[src/rtl/tdc_meas_seq.sv]
// Host-side TDC measurement sequencer: drives launch/capture/valid pins and accumulates returned Hamming weights.
// Optional min/max tracking of accepted samples is enabled by defining TDC_SEQ_MINMAX_EN.
module tdc_meas_seq #(
    parameter int N       = 64,
    parameter int DLY_W   = 8,
    parameter int CNT_W   = 8,
    parameter int TIMEOUT = 15,
    localparam int HW_W   = $clog2(N) + 1
) (
    input  logic                    clk_i,
    input  logic                    rst_ni,
    input  logic                    start_i,
    input  logic [DLY_W-1:0]        cfg_delay_i,
    input  logic [CNT_W-1:0]        cfg_count_i,
    input  logic [3:0]              cfg_pg_i,
    output logic                    clk_launch_o,
    output logic                    clk_capture_o,
    output logic                    val_in_o,
    output logic                    pg_src_o,
    output logic                    pg_bypass_o,
    output logic                    pg_in_o,
    output logic                    pg_tog_o,
    input  logic [HW_W-1:0]         tdc_hw_i,
    input  logic                    tdc_val_i,
    output logic                    busy_o,
    output logic                    done_o,
    output logic                    err_timeout_o,
    output logic [HW_W+CNT_W-1:0]   acc_o,
    output logic [CNT_W-1:0]        n_valid_o
`ifdef TDC_SEQ_MINMAX_EN
    ,
    output logic [HW_W-1:0]         hw_min_o,
    output logic [HW_W-1:0]         hw_max_o
`endif
);
    localparam int TMO_W = $clog2(TIMEOUT + 1);
    localparam int ACC_W = HW_W + CNT_W;

    typedef enum logic [2:0] {
        IDLE, ARM, LAUNCH, DELAY, WAIT_V, RELEASE, WAIT_NV, DONE
    } state_t;

    state_t             state_q, state_d;
    logic [DLY_W-1:0]   dly_q, dly_d, cnt_q, cnt_d;
    logic [CNT_W-1:0]   rem_q, rem_d, nv_q, nv_d;
    logic [TMO_W-1:0]   tmo_q, tmo_d;
    logic [3:0]         pg_q, pg_d;
    logic [ACC_W-1:0]   acc_q, acc_d;
    logic               launch_q, launch_d, capture_q, capture_d, val_in_q, val_in_d;
    logic               busy_q, busy_d, done_q, done_d, err_q, err_d;
    logic               val_s1_q, val_s_q;
    logic [HW_W-1:0]    min_q, min_d, max_q, max_d;

    always_ff @(posedge clk_i or negedge rst_ni) begin
        if (!rst_ni) begin
            state_q   <= IDLE;
            dly_q     <= '0;
            cnt_q     <= '0;
            rem_q     <= '0;
            nv_q      <= '0;
            tmo_q     <= '0;
            pg_q      <= '0;
            acc_q     <= '0;
            launch_q  <= 1'b0;
            capture_q <= 1'b0;
            val_in_q  <= 1'b0;
            busy_q    <= 1'b0;
            done_q    <= 1'b0;
            err_q     <= 1'b0;
            val_s1_q  <= 1'b0;
            val_s_q   <= 1'b0;
            min_q     <= '0;
            max_q     <= '0;
        end else begin
            state_q   <= state_d;
            dly_q     <= dly_d;
            cnt_q     <= cnt_d;
            rem_q     <= rem_d;
            nv_q      <= nv_d;
            tmo_q     <= tmo_d;
            pg_q      <= pg_d;
            acc_q     <= acc_d;
            launch_q  <= launch_d;
            capture_q <= capture_d;
            val_in_q  <= val_in_d;
            busy_q    <= busy_d;
            done_q    <= done_d;
            err_q     <= err_d;
            val_s1_q  <= tdc_val_i;
            val_s_q   <= val_s1_q;
            min_q     <= min_d;
            max_q     <= max_d;
        end
    end

    // Pin-level outputs change on entry to the state that owns them, so every TDC-side signal is a flop.
    always_comb begin
        state_d   = state_q;
        dly_d     = dly_q;
        cnt_d     = cnt_q;
        rem_d     = rem_q;
        nv_d      = nv_q;
        tmo_d     = tmo_q;
        pg_d      = pg_q;
        acc_d     = acc_q;
        launch_d  = launch_q;
        capture_d = capture_q;
        val_in_d  = val_in_q;
        busy_d    = busy_q;
        done_d    = 1'b0;
        err_d     = err_q;
        min_d     = min_q;
        max_d     = max_q;
        unique case (state_q)
            IDLE: begin
                if (start_i) begin
                    dly_d  = cfg_delay_i;
                    rem_d  = cfg_count_i;
                    pg_d   = cfg_pg_i;
                    acc_d  = '0;
                    nv_d   = '0;
                    err_d  = 1'b0;
                    min_d  = '1;
                    max_d  = '0;
                    busy_d = 1'b1;
                    if (cfg_count_i == '0) begin
                        state_d = DONE;
                    end else begin
                        state_d  = ARM;
                        val_in_d = 1'b1;
                    end
                end
            end
            ARM: begin
                state_d  = LAUNCH;
                launch_d = 1'b1;
                cnt_d    = dly_q;
            end
            // Capture is raised when the counter reaches zero, giving cfg_delay+1 cycles after launch.
            LAUNCH: begin
                state_d = DELAY;
                if (cnt_q == '0) capture_d = 1'b1;
            end
            DELAY: begin
                if (cnt_q == '0) begin
                    state_d = WAIT_V;
                    tmo_d   = '0;
                end else begin
                    cnt_d = cnt_q - DLY_W'(1);
                    if (cnt_q == DLY_W'(1)) capture_d = 1'b1;
                end
            end
            WAIT_V: begin
                if (val_s_q || tmo_q == TMO_W'(TIMEOUT - 1)) begin
                    if (val_s_q) begin
                        acc_d = acc_q + ACC_W'(tdc_hw_i);
                        nv_d  = nv_q + CNT_W'(1);
                        if (tdc_hw_i < min_q) min_d = tdc_hw_i;
                        if (tdc_hw_i > max_q) max_d = tdc_hw_i;
                    end else begin
                        err_d = 1'b1;
                    end
                    state_d   = RELEASE;
                    val_in_d  = 1'b0;
                    launch_d  = 1'b0;
                    capture_d = 1'b0;
                end else begin
                    tmo_d = tmo_q + TMO_W'(1);
                end
            end
            RELEASE: begin
                state_d = WAIT_NV;
                tmo_d   = '0;
            end
            WAIT_NV: begin
                if (!val_s_q || tmo_q == TMO_W'(TIMEOUT - 1)) begin
                    if (val_s_q) err_d = 1'b1;
                    rem_d = rem_q - CNT_W'(1);
                    if (rem_q == CNT_W'(1)) begin
                        state_d = DONE;
                    end else begin
                        state_d  = ARM;
                        val_in_d = 1'b1;
                    end
                end else begin
                    tmo_d = tmo_q + TMO_W'(1);
                end
            end
            DONE: begin
                done_d  = 1'b1;
                busy_d  = 1'b0;
                state_d = IDLE;
            end
        endcase
    end

    assign clk_launch_o  = launch_q;
    assign clk_capture_o = capture_q;
    assign val_in_o      = val_in_q;
    assign pg_src_o      = pg_q[0];
    assign pg_bypass_o   = pg_q[1];
    assign pg_in_o       = pg_q[2];
    assign pg_tog_o      = pg_q[3];
    assign busy_o        = busy_q;
    assign done_o        = done_q;
    assign err_timeout_o = err_q;
    assign acc_o         = acc_q;
    assign n_valid_o     = nv_q;
`ifdef TDC_SEQ_MINMAX_EN
    assign hw_min_o      = min_q;
    assign hw_max_o      = max_q;
`endif

endmodule

[config.mk]
export PLATFORM = ihp-sg13g2
export DESIGN_NAME = tdc_meas_seq
export DESIGN_NICKNAME = d
export VERILOG_FILES = /design/src/rtl/tdc_meas_seq.sv
export SDC_FILE = /design/constraint.sdc
export NUM_CORES = 1
export LEC_CHECK = 0
export ABC_AREA = 1
export BUFFER_PORTS_ARGS = -buffer_cell sg13g2_buf_2
export CORE_MARGIN = 20
export CORE_UTILIZATION = 40
export CTS_CLUSTER_SIZE = 7
export DETAILED_ROUTE_END_ITERATION = 12
export GPL_ROUTABILITY_DRIVEN = 1
export GPL_TIMING_DRIVEN = 1
export HOLD_SLACK_MARGIN = 0.12
export PLACE_DENSITY = 0.68
export SLEW_MARGIN = 40
export SYNTH_ARGS = -nofsm -noshare
export SYNTH_HDL_FRONTEND = slang
export SYNTH_SLANG_ARGS = --single-unit
[constraint.sdc]
create_clock -name clk_i -period 1.99 [get_ports clk_i]
set_input_delay 0.0995 -clock clk_i [delete_from_list [all_inputs] [get_ports clk_i]]
set_output_delay 0.0995 -clock clk_i [all_outputs]
set_load 0.02 [all_outputs]
Yosys cells after proc, flatten, opt, wreduce, memory -nomap -nowiden
Cells that the tools add are included.

Register bits after elaboration: 66. Input bits: 31. Output and inout port bits: 33. Logic and storage cells: 114.

$add $sub $neg: 5. Equality and inequality tests: 24. Muxes and demuxes: 44. Reduce and logical (&&, ||, !) cells: 25.

Operators by type and width (number): two-way mux 8 bit (6); one-hot mux 8 bit (2 select lines) (3); two-way mux 15 bit (3); one-hot mux 15 bit (2 select lines) (1); inequality test 2 bit, second input constant (14); one-hot mux 3 bit (8 select lines) (1); two-way mux 3 bit (6); == test 8 x 1 -> 1 bit, second input constant (2); logical NOT 8 bit (2); one-hot mux 4 bit (4 select lines) (1); subtractor 8 x 1 -> 8 bit, second input constant (2); adder 15 x 7 -> 15 bit (1); two-way mux 1 bit (15); == test 3 bit, second input constant (4); two-way mux 4 bit (3); AND reduction 4 bit (3); AND reduction 6 bit (2); nonzero test 2 bit (5); one-hot mux 1 bit (3 select lines) (3); adder 8 x 1 -> 8 bit, second input constant (1); AND reduction 2 bit (4); == test 3 x 2 -> 1 bit, second input constant (2); nonzero test 3 bit (2); AND reduction 5 bit (1); other kinds (9) (11).

Logic depth before layout (Yosys ltp)
Gate-level depths: netlist of run 1.

Word-level depth: 4. Mapped depth: 16. Depth with buffers taken out: 16.

Least setup slack after synthesis of run 1
OpenSTA, ideal clock, no wires.

Path type: register to register. From: register acc_q[0] (netlist: acc_o[0]). To: register acc_q[14] (netlist: acc_o[14]). Library setup time: 0.118 ns. Arrival time: 1.511 ns. Required time: 1.872 ns. Setup slack: 0.361 ns. Stages on the path, launching flop included: 15. Buffers on the path: 0. Clock period less this slack: 1.629 ns. Cells stage by stage: dfrbpq_1 nand2_2 o21ai_1 nand2_2 nand2_2 nand2_2 nand3_1 nand3_1 nand3_1 nand4_1 nor3_2 nand2_2 nor2b_2 nand3_1 nor2b_1.

Longest elaborated chain between the ends: 4.

Ends and longest elaborated chain: start, declared (line 48) `logic [ACC_W-1:0] acc_q, acc_d;`; start signal, assigned (line 63) `acc_q <= '0;`; start signal, assigned (line 82) `acc_q <= acc_d;`; adder 15 x 7 -> 15 bit (line 156) `acc_d = acc_q + ACC_W'(tdc_hw_i);`; two-way mux 15 bit (line 155) `if (val_s_q) begin`; two-way mux 15 bit (line 154) `if (val_s_q || tmo_q == TMO_W'(TIMEOUT - 1)) begin`; one-hot mux 15 bit (2 select lines) (line 114) `unique case (state_q)`.

Every way passes these cells. The select of a mux whose other input is x is not followed. A chain may end at the register's enable or synchronous reset.

Worst setup path in the final report of run 1
Same ends and word-level chain as after synthesis.

==> results of run 1 <==
## cell usage in the layout, fill, tap and decap left out, types with 2 or more instances in the layout
master | Yosys | routed
nand2_2 | 6 | 6
nor4_1 | 4 | 4
dfrbpq_1 | 66 | 66
o21ai_1 | 56 | 56
nand2b_1 | 3 | 3
nand4_1 | 5 | 5
xor2_1 | 4 | 4
nand3_1 | 18 | 18
inv_1 | 68 | 82
nand2_1 | 56 | 56
mux2_1 | 8 | 8
nor2b_1 | 5 | 5
buf_8 | 0 | 16
a21oi_1 | 33 | 33
nor2_1 | 42 | 42
and2_1 | 2 | 2
nor3_1 | 14 | 14
a22oi_1 | 2 | 2
buf_2 | 0 | 65
dlygate4sd3_1 | 0 | 26
buf_1 | 6 | 23
## critical path, stage by stage, from the launching register on
cell and delay (ps):
dfrbpq_1 200, nand2_2 90, o21ai_1 150, nand2_2 90
nand2_2 50, nand2_2 60, nand3_1 50, nand3_1 140
nand3_1 100, nand4_1 220, nor3_2 170, nand2_2 90
nor2b_2 100, nand3_1 80, nor2b_1 80
## sequential cells by signal, summed over array words and instances (netlist names), 3 cells and up
signal     count
state_q        3
dly_q          8
rem_q          8
pg_q           4
tmo_q          4
cnt_q          8
n_valid_o      8
acc_o         15
## cell families (layout without fill, tap and decap cells)
family / Yosys count / count (layout) / synth area share [%]
AO/OA/AOI/OAI: 92 / 92 / 14.0
XOR/XNOR: 4 / 4 / 0.966
buffers and inverters: 74 / 213 / 6.88
flip-flops: 66 / 66 / 53.8
multiplexers: 8 / 8 / 2.41
AND/OR/NAND/NOR: 160 / 160 / 21.9
## power breakdown
| part | total (mW) | switching, mW | internal (mW) |
|---|---|---|---|
| sequential | 2.68 | 0.205 | 2.47 |
| clock | 1.01 | 0.380 | 0.625 |
| combinational | 1.38 | 0.852 | 0.530 |
| total | 5.07 | 1.44 | 3.63 |
## per-stage QoR
| stage | power [mW] | hold slack [ps] | setup WS, ps | instance area, sq um | util (%) |
|---|---|---|---|---|---|
| 2_1_floorplan | 3.57 | 132 | 361 | 6010 | - |
| 3_3_place_gp | 4.01 | 186 | 327 | 6720 | 46.9 |
| 3_5_place_dp | 4.04 | 184 | 249 | 6720 | 46.9 |
| 4_1_cts | 5.09 | 122 | 247 | 7620 | 53.1 |
| 5_1_grt | 5.36 | 123 | 46.8 | 7620 | 53.1 |
| 6_report | 5.07 | 142 | 215 | 7620 | 53.1 |
## final timing paths
kind | from | end | slack [ps] | cells after the start
worst max register to register | acc_o[0]$_DFFE_PN0P_ | acc_o[14]$_DFFE_PN0P_ | 210 | 14
worst min-delay path | tdc_hw_i[4] | acc_o[5]$_DFFE_PN0P_ | 140 | 4
worst min register to register | val_s1_q$_DFF_PN0_ | val_s_q$_DFF_PN0_ | 190 | 0
worst max-delay path | acc_o[0]$_DFFE_PN0P_ | acc_o[14]$_DFFE_PN0P_ | 210 | 14
min in group asynchronous | rst_ni | dly_q[2]$_DFFE_PN0P_ | 370 | 2
max in group asynchronous | rst_ni | rem_q[3]$_DFFE_PN0P_ | 1080 | 4
## layer usage
metal   vias up  share of wire, %  GRT usage, %
Metal2     1363                52          14.5
Metal5        -                 0             0
Metal1     1638                 -             -
Metal3       41                47          10.4
Metal4        0               1.5        0.0347
## cell type report
type,count,area [sq um],share of cell area [%]
sequential,66,3230,42.4
multi-input combinational,264,2360,31.0
clock inverter,14,76.2,1.00
inverter,68,370,4.86
timing repair buffer,114,1180,15.5
clock buffer,17,392,5.15
==> results.txt, run 1 <==
----------------------------------------------------
[Status]
  Status ... finished with violations
  Violated checks ... fanout limit

[Worst setup path]
  CP Max Fanout ... 4
  Data required, critical path ... 2210 ps
  Critical path startpoint category ... flop
  Arrival time of data at the critical path endpoint ... 1990 ps
  Type of the worst setup path ... flop to flop
  Endpoint kind of the worst setup timing path ... flop

[Synth]
  Most frequent cells after synthesis ... 68 x inv_1, 66 x dfrbpq_1, 56 x nand2_1, 56 x o21ai_1, 42 x nor2_1
  Mean instance size in the synthesized netlist ... 14.9 sq um
  Leading post-synthesis cells by cell area ... dfrbpq_1 54%, o21ai_1 8.5%, nand2_1 6.8%
  Gate Count Post-Synth ... 404
  Cell with the most instances after synthesis ... inv_1
  Number of warnings issued by yosys ... 1
  Post-synth design cell area ... 6010 sq um
  Yosys top cell area share ... 53.8%
  Library cells used by synthesis ... 24
  Primary flip-flop cell chosen by synthesis mapping ... dfrbpq_1
  Sequential element share of the synthesized area ... 53.8%
  Leading area contributor after synthesis ... dfrbpq_1
  Post-Synthesis Net Count ... 435
  Total of flip-flops plus latches after synthesis ... 66

[STA]
  Maximum clock skew at final layout ... 4.46 ps
  Fin. max-slew vios ... 0
  Fmax ... 563 MHz
  Least-Margin Pin Slew ... 363 ps
  Minimum period implied by the final worst setup slack ... 1780 ps
  Final-report setup violation count ... 0
  Max-fanout violation count ... 1
  Slew Limit Headroom ... 85.5%
  Sum of negative setup slack ... 0 ps
  RSZ-0062 raised after global routing ... false
  Share of the clock period used by the worst path after layout ... 89.2%
  Final hold violation count ... 0

[Clock tree]
  H-tree levels ... 4
  Number of CTS-inserted buffers ... 17
  Sink count of the clock tree ... 66
  Insertion delay of the later-clocked pin in the worst-skew pair ... 330 ps
  Hold-fix buffers at CTS ... 26
  Post-CTS setup buffer count ... 0
  Total of cells resized after clock tree synthesis ... 0
  Clock tree buffer depth ... 2
  CTS tree ... built
  CTS Root Cell ... buf_4
  Clock slew at the register clock pins of the worst setup and hold paths ... 30 ps

[Min path]
  Class of the tightest hold or removal check ... primary input to flop

[Route]
  Overall via count from detail_route ... 3042
  Antenna-violating nets left ... 0
  Wl on Metal2 ... 6020 um
  Wire length on Metal3 ... 5440 um
  Wire length per cell ... 21.4 um
  Routed Wire Length ... 11600 um
  Routed wl Metal4 ... 176 um
  Residual DRC ... 0
  Drt pass-1 iters ... 4
  Per-cell via count in the routed design ... 5.60
  Detailed router's first-iteration violation count ... 209

[Floorplanning]
  Y dimension of the die ... 163 um
  Starting Density ... 41.9%
  Total die area ... 26400 sq um
  Number of top-level pins ... 64
  Taps Inserted ... 0
  Chip Width ... 163 um
  Count of standard-cell rows ... 31
  Core region area ... 14300 sq um

[Global route]
  Initial antenna violation count ... 0
  Global-route wire length before repair ... 18500 um
  Total global-route track usage ... 6.10%
  Overflow left after global routing ... 0
  Vias in the first global route ... 3115
  Largest net degree at the start of global routing ... 17

[Flow run]
  Max-capacitance violation count ... 0

[Pwr]
  LEAKAGE ... 460 nW
  IR drop worst, VDD ... 12800 uV
  PD cells ... 665 nW/um^2

[Placed design]
  Placer congestion estimate ... 0.499
  Cells after DPL ... 486
  Number of buffers inserted by port buffering ... 63
  Final HPWL from detailed placement ... 9100 um

[Final layout]
  Non-filler instance count after layout ... 543
  Area overhead of the layout relative to synthesis ... 26.7%
  Share of final-layout standard cells stronger than drive strength 1 ... 16.8%
  Fill cells ... 843
  Nets@finish ... 562
  Antenna fix cells ... 0

----------------------------------------------------
(Power assumes the default switching activity.)
==> run 2, diff against run 1 <==
- CTS_BUF_LIST: default -> sg13g2_buf_2 sg13g2_buf_4 sg13g2_buf_8
- PLACE_DENSITY: 0.68 -> 0.64
==> run 2 against run 1 <==
  * Register-to-register slack about the same
  * Count of clock-buffer cells in the layout did not move
  * Total power up 0.24%
  * Worst setup slack gained 9.8 ps
  * Sequential share of layout area shrank 0.18 points
  * Critical path type unchanged
  * Critical path depth is the same
  * The run still ends with fanout limit unresolved
  * Clock power barely moved
  * Final cell count grew 0.37%
  * Via count fell by 1.5%
  * Sequential cell count stayed put
  * Critical endpoint unchanged
  * Non-clock buffer count is 2 higher
  * Die area did not move
==> results.txt, run 2 (synthesis results as in run 1) <==
----------------------------------------------------
[Floorplanning]
  Total die area ... 26400 sq um
  Y dimension of the die ... 163 um
  Count of standard-cell rows ... 31
  Core region area ... 14300 sq um
  Number of top-level pins ... 64
  Chip Width ... 163 um
  Starting Density ... 41.9%
  Taps Inserted ... 0

[Route]
  Wire length per cell ... 21.5 um
  Residual DRC ... 0
  Wl on Metal2 ... 6220 um
  Antenna-violating nets left ... 0
  Detailed router's first-iteration violation count ... 129
  Wire length on Metal3 ... 5270 um
  Per-cell via count in the routed design ... 5.50
  Overall via count from detail_route ... 2997
  Drt pass-1 iters ... 4
  Routed Wire Length ... 11700 um
  Routed wl Metal4 ... 210 um

[Worst setup path]
  Endpoint kind of the worst setup timing path ... flop
  FF-to-FF setup slack ... 220 ps
  Highest cell delay on the worst timing path ... 220 ps
  Arrival time of data at the critical path endpoint ... 1990 ps
  Critical path startpoint category ... flop
  Type of the worst setup path ... flop to flop
  Cell-by-cell listing of the critical path ... nand2_2 -> o21ai_1 -> nand2_2 -> nand2_2 -> nand2_2 -> nand3_1 -> nand3_1 -> nand3_1 -> nand4_1 -> nor3_2 -> nand2_2 -> nor2b_2 -> nand3_1 -> nor2b_1
  Library cell contributing the largest single delay on the critical path ... nand4_1
  FF-to-FF End ... acc_o[14]$_DFFE_PN0P_
  CP Max Fanout ... 4
  Data required, critical path ... 2210 ps
  Startpoint of the most critical register-to-register path ... acc_o[0]$_DFFE_PN0P_
  Cell count of the worst reg-to-reg path ... 14
  Most numerous cell on the critical path ... nand2_2

[STA]
  Sum of negative setup slack ... 0 ps
  Min Hold Slack ... 128 ps
  Maximum clock skew at final layout ... 3.55 ps
  Slew Limit Headroom ... 87.0%
  RSZ-0062 raised after global routing ... false
  Max-fanout violation count ... 1
  Final Worst Setup Slack ... 225 ps
  Final-report setup violation count ... 0
  Fmax ... 566 MHz
  Least-Margin Pin Slew ... 327 ps
  Fin. max-slew vios ... 0
  Share of the clock period used by the worst path after layout ... 88.7%
  Final hold violation count ... 0
  Minimum period implied by the final worst setup slack ... 1770 ps

[Clock tree]
  Post-CTS setup buffer count ... 0
  CTS Root Cell ... buf_4
  Clock slew at the register clock pins of the worst setup and hold paths ... 30 ps
  Number of CTS-inserted buffers ... 17
  Sink count of the clock tree ... 66
  Insertion delay of the later-clocked pin in the worst-skew pair ... 330 ps
  Clock tree buffer depth ... 2
  H-tree levels ... 4
  CTS tree ... built

[Global route]
  Total global-route track usage ... 6.24%
  Most used routing layer ... Metal2
  Metal4 layer usage reported by global route ... 0%
  Overflow left after global routing ... 0
  Metal2 GRT Util ... 15.3%
  Global-route Metal3 utilization ... 10.3%
  Initial antenna violation count ... 0
  Global-route wire length before repair ... 18800 um
  Vias in the first global route ... 3095
  Largest net degree at the start of global routing ... 17

[Final layout]
  Nets@finish ... 564
  Fill cells ... 815
  Most frequent cells in the layout ... 82 x inv_1, 66 x dfrbpq_1, 63 x buf_2
  Share of final-layout standard cells stronger than drive strength 1 ... 16.5%
  Max FFs per register ... 15
  Area overhead of the layout relative to synthesis ... 27.3%
  Leading cell type in the layout, fill and taps excluded ... inv_1
  Antenna fix cells ... 0

[Min path]
  Worst hold path cell count ... 5
  Hold Path End ... acc_o[2]$_DFFE_PN0P_
  Class of the tightest hold or removal check ... primary input to flop
  Critical hold path startpoint ... tdc_hw_i[1]

[Flow run]
  Max-capacitance violation count ... 0

[Placed design]
  Number of buffers inserted by port buffering ... 63
  Final HPWL from detailed placement ... 8950 um
  Placer congestion estimate ... 0.518
  Worst slack, placed ... 246 ps

[Pwr]
  LEAKAGE ... 465 nW
  IR drop worst, VDD ... 9920 uV
  PD cells ... 664 nW/um^2

[Status]
  Status ... finished with violations
  Violated checks ... fanout limit

----------------------------------------------------
==> run 2: cell types whose count changed in the layout (fill, tap and decap cells not counted) <==
cell | before | now
buf_2 | 65 | 63
buf_1 | 23 | 25
nor2_2 | 1 | 2
nor2_1 | 42 | 41
dlygate4sd3_1 | 26 | 28
==> run 2: report_power, final <==
group	switching [mW]	internal, mW	total, mW
Combinational	0.844	0.549	1.39
Clock	0.380	0.626	1.01
Sequential	0.206	2.47	2.68
==> run 2: timing repair <==
item                                    in CTS  in global routing
endpoints found under the setup margin       0                  1
endpoints found under the hold margin       33                  0
gates resized for setup                      0                  1
hold buffers                                28                  0
==> run 2: final cells by class <==
class | instances | area [sq um] | share of cell area [%]
clock buffers | 17 | 392 | 5.12
clock inverters | 14 | 76.2 | 0.996
inverters | 68 | 370 | 4.84
multi-input cells | 264 | 2370 | 31.0
flip-flops and latches | 66 | 3230 | 42.3
repair buffers | 116 | 1210 | 15.8
==> run 2: how the worst max path moves through the flow <==
stage                         startpoint                    end  slack, ps  depth (start not counted)
global placement    acc_o[0]$_DFFE_PN0P_  acc_o[14]$_DFFE_PN0P_        320                         14
detailed placement  acc_o[0]$_DFFE_PN0P_  acc_o[14]$_DFFE_PN0P_        250                         14
finish              acc_o[0]$_DFFE_PN0P_  acc_o[14]$_DFFE_PN0P_        220                         14
floorplan           acc_o[0]$_DFFE_PN0P_  acc_o[14]$_DFFE_PN0P_        360                         14
CTS                 acc_o[0]$_DFFE_PN0P_  acc_o[14]$_DFFE_PN0P_        250                         14
global route        acc_o[0]$_DFFE_PN0P_  acc_o[14]$_DFFE_PN0P_         10                         14
==> run 2: stage by stage <==
stage	utilization (%)	power, mW	instance area (sq um)	std cells
after global routing	53.3	5.38	7650	545
after global placement	46.9	4.02	6720	486
after CTS	53.3	5.12	7650	545
after floorplan	-	3.57	6010	404
final	53.3	5.08	7650	545
after detailed placement	46.9	4.04	6720	486
==> run 2: layer usage <==
layer | part of all wire (%) | vias up
Metal5 | 0 | -
Metal4 | 1.8 | 0
Metal3 | 45 | 46
Metal2 | 53 | 1299
Metal1 | - | 1652
==> run 2: critical path, delay by kind of cell (launching register included) <==
kind / cells / cell delay (ps)
DFF: 1 / 200
AOI/OAI and AO/OA: 1 / 150
and+or+nand+nor: 13 / 1300
==> run 3, diff against run 2 <==
- clock period: 1.99 -> 1.84 ns (I/O delays scaled with it)
==> run 3 against run 2 <==
  * The flow still finishes with violations (fanout limit)
  * First-iteration DRC count decreased by 6.2%
  * Sequential share of layout area decreased by 0.63 points
  * Total power increased by 9.6%
  * Critical path depth unchanged
==> results.txt, run 3 (synthesis results as in run 1) <==
----------------------------------------------------
[Status]
  Status ... finished with violations
  Violated checks ... fanout limit

[STA]
  Final Worst Setup Slack ... 151 ps
  Minimum period implied by the final worst setup slack ... 1690 ps
  Share of the clock period used by the worst path after layout ... 91.8%
  Maximum clock skew at final layout ... 4.75 ps
  Fin. max-slew vios ... 0
  Fmax ... 592 MHz
  Slew Limit Headroom ... 89.3%
  Final hold violation count ... 0
  Max-fanout violation count ... 1
  Final-report setup violation count ... 0
  Least-Margin Pin Slew ... 269 ps

[Final layout]
  Fill cells ... 809
  Final instance area ... 7770 sq um
  Nets@finish ... 576
  Most frequent cells in the layout ... 82 x inv_1, 66 x dfrbpq_1, 66 x buf_2
  Non-filler instance count after layout ... 557
  Share of final-layout standard cells stronger than drive strength 1 ... 16.5%
  Antenna fix cells ... 0
  Max FFs per register ... 15
  Area overhead of the layout relative to synthesis ... 29.2%
  Leading cell type in the layout, fill and taps excluded ... inv_1

[Floorplanning]
  Count of standard-cell rows ... 31
  Core region area ... 14300 sq um
  Chip Width ... 163 um
  Total die area ... 26400 sq um
  Starting Density ... 41.9%
  Number of top-level pins ... 64
  Taps Inserted ... 0
  Y dimension of the die ... 163 um

[Placed design]
  Placer congestion estimate ... 0.507
  Final HPWL from detailed placement ... 9360 um
  Worst slack, placed ... 120 ps
  Cells after DPL ... 490
  Post-DP Area ... 6760 sq um
  Number of buffers inserted by port buffering ... 63

[Pwr]
  P_sw ... 1.59 mW
  Relative contribution of sequential cells to total power ... 52.2%
  Cell-internal power ... 3.97 mW
  LEAKAGE ... 459 nW
  IR drop worst, VDD ... 8650 uV
  Part of the total power dissipated in combinational logic ... 28.0%
  PD cells ... 717 nW/um^2
  Clock network power share ... 19.8%
  Net switching share of the total power ... 28.6%

[Global route]
  Global-route Metal3 utilization ... 10.6%
  Total global-route track usage ... 6.58%
  Vias in the first global route ... 3191
  Largest net degree at the start of global routing ... 17
  Global-route wire length before repair ... 19800 um
  Most used routing layer ... Metal2
  Metal4 layer usage reported by global route ... 0%
  Initial antenna violation count ... 0
  Overflow left after global routing ... 0
  Metal2 GRT Util ... 16.4%

[Route]
  Detailed router's first-iteration violation count ... 121
  Wire length per cell ... 22.3 um
  Drt pass-1 iters ... 4
  Overall via count from detail_route ... 3155
  Per-cell via count in the routed design ... 5.66
  Antenna-violating nets left ... 0
  Wire length on Metal3 ... 5570 um
  Wl on Metal2 ... 6580 um
  Routed Wire Length ... 12400 um
  Residual DRC ... 0
  Routed wl Metal4 ... 273 um

[Clock tree]
  CTS Root Cell ... buf_4
  Number of CTS-inserted buffers ... 17
  CTS tree ... built
  H-tree levels ... 4
  Clock tree buffer depth ... 2
  Sink count of the clock tree ... 66
  Insertion delay of the later-clocked pin in the worst-skew pair ... 330 ps
  Clock slew at the register clock pins of the worst setup and hold paths ... 30 ps
  Total of cells resized after clock tree synthesis ... 0

[Worst setup path]
  CP Max Fanout ... 4
  Data required, critical path ... 2060 ps
  Arrival time of data at the critical path endpoint ... 1910 ps
  Critical path startpoint category ... flop
  Type of the worst setup path ... flop to flop
  Endpoint kind of the worst setup timing path ... flop

[Flow run]
  Max-capacitance violation count ... 0

[Min path]
  Class of the tightest hold or removal check ... primary input to flop

----------------------------------------------------
## run 3: what timing repair did
action,4_1_cts,5_1_grt
setup endpoints to repair,0,4
setup buffers,0,5
hold endpoints to repair,31,0
hold buffers,31,0
## run 3: power groups by stage
stage | sequential (mW) | combinational (mW) | clock (mW)
final | 2.90 | 1.56 | 1.10
after global routing | 2.94 | 1.75 | 1.19
after CTS | 2.90 | 1.56 | 1.12
after detailed placement | 2.92 | 1.48 | 0
after global placement | 2.91 | 1.45 | 0
after floorplan | 2.97 | 0.887 | 0
## run 3: worst paths after layout
kind,from,end,slack (ps),depth (start not counted)
min reg2reg,val_s1_q$_DFF_PN0_,val_s_q$_DFF_PN0_,200,0
max reg2reg,acc_o[0]$_DFFE_PN0P_,acc_o[14]$_DFFE_PN0P_,150,14
min in group asynchronous,rst_ni,val_s1_q$_DFF_PN0_,370,2
max in group asynchronous,rst_ni,acc_o[6]$_DFFE_PN0P_,930,5
max,acc_o[0]$_DFFE_PN0P_,acc_o[14]$_DFFE_PN0P_,150,14
min,start_i,state_q[0]$_DFFE_PN0P_,140,5
## run 3: worst max-delay path: stages, from the launching register on
cell and delay (ps):
dfrbpq_1 200, nand2_2 90, o21ai_1 150, nand2_2 90
nand2_2 50, nand2_2 60, nand3_1 60, nand3_1 120
nand3_1 90, nand4_1 150, nor3_2 160, nand2_2 80
nor2b_2 110, nand3_1 80, nor2b_1 80
## run 3: stage by stage
stage	power, mW	TNS [ps]	hold slack [ps]	util, %
final	5.57	0	142	54.1
after global routing	5.88	-0.851	139	54.1
after CTS	5.58	0	124	53.9
after detailed placement	4.40	0	183	47.1
after global placement	4.36	0	183	47.1
after floorplan	3.86	0	124	-
## run 3: area by class of cell
class | count | area, sq um | share of cell area [%]
clock inverter | 14 | 76.2 | 0.981
sequential | 66 | 3230 | 41.6
timing repair buffer | 128 | 1330 | 17.1
inverter | 68 | 370 | 4.77
multi-input combinational | 264 | 2360 | 30.4
clock buffer | 17 | 392 | 5.05
## run 3: routing by layer
metal,part of all wire (%),up-vias
Metal4,2.2,0
Metal3,45,66
Metal5,0,-
Metal2,53,1424
Metal1,-,1665
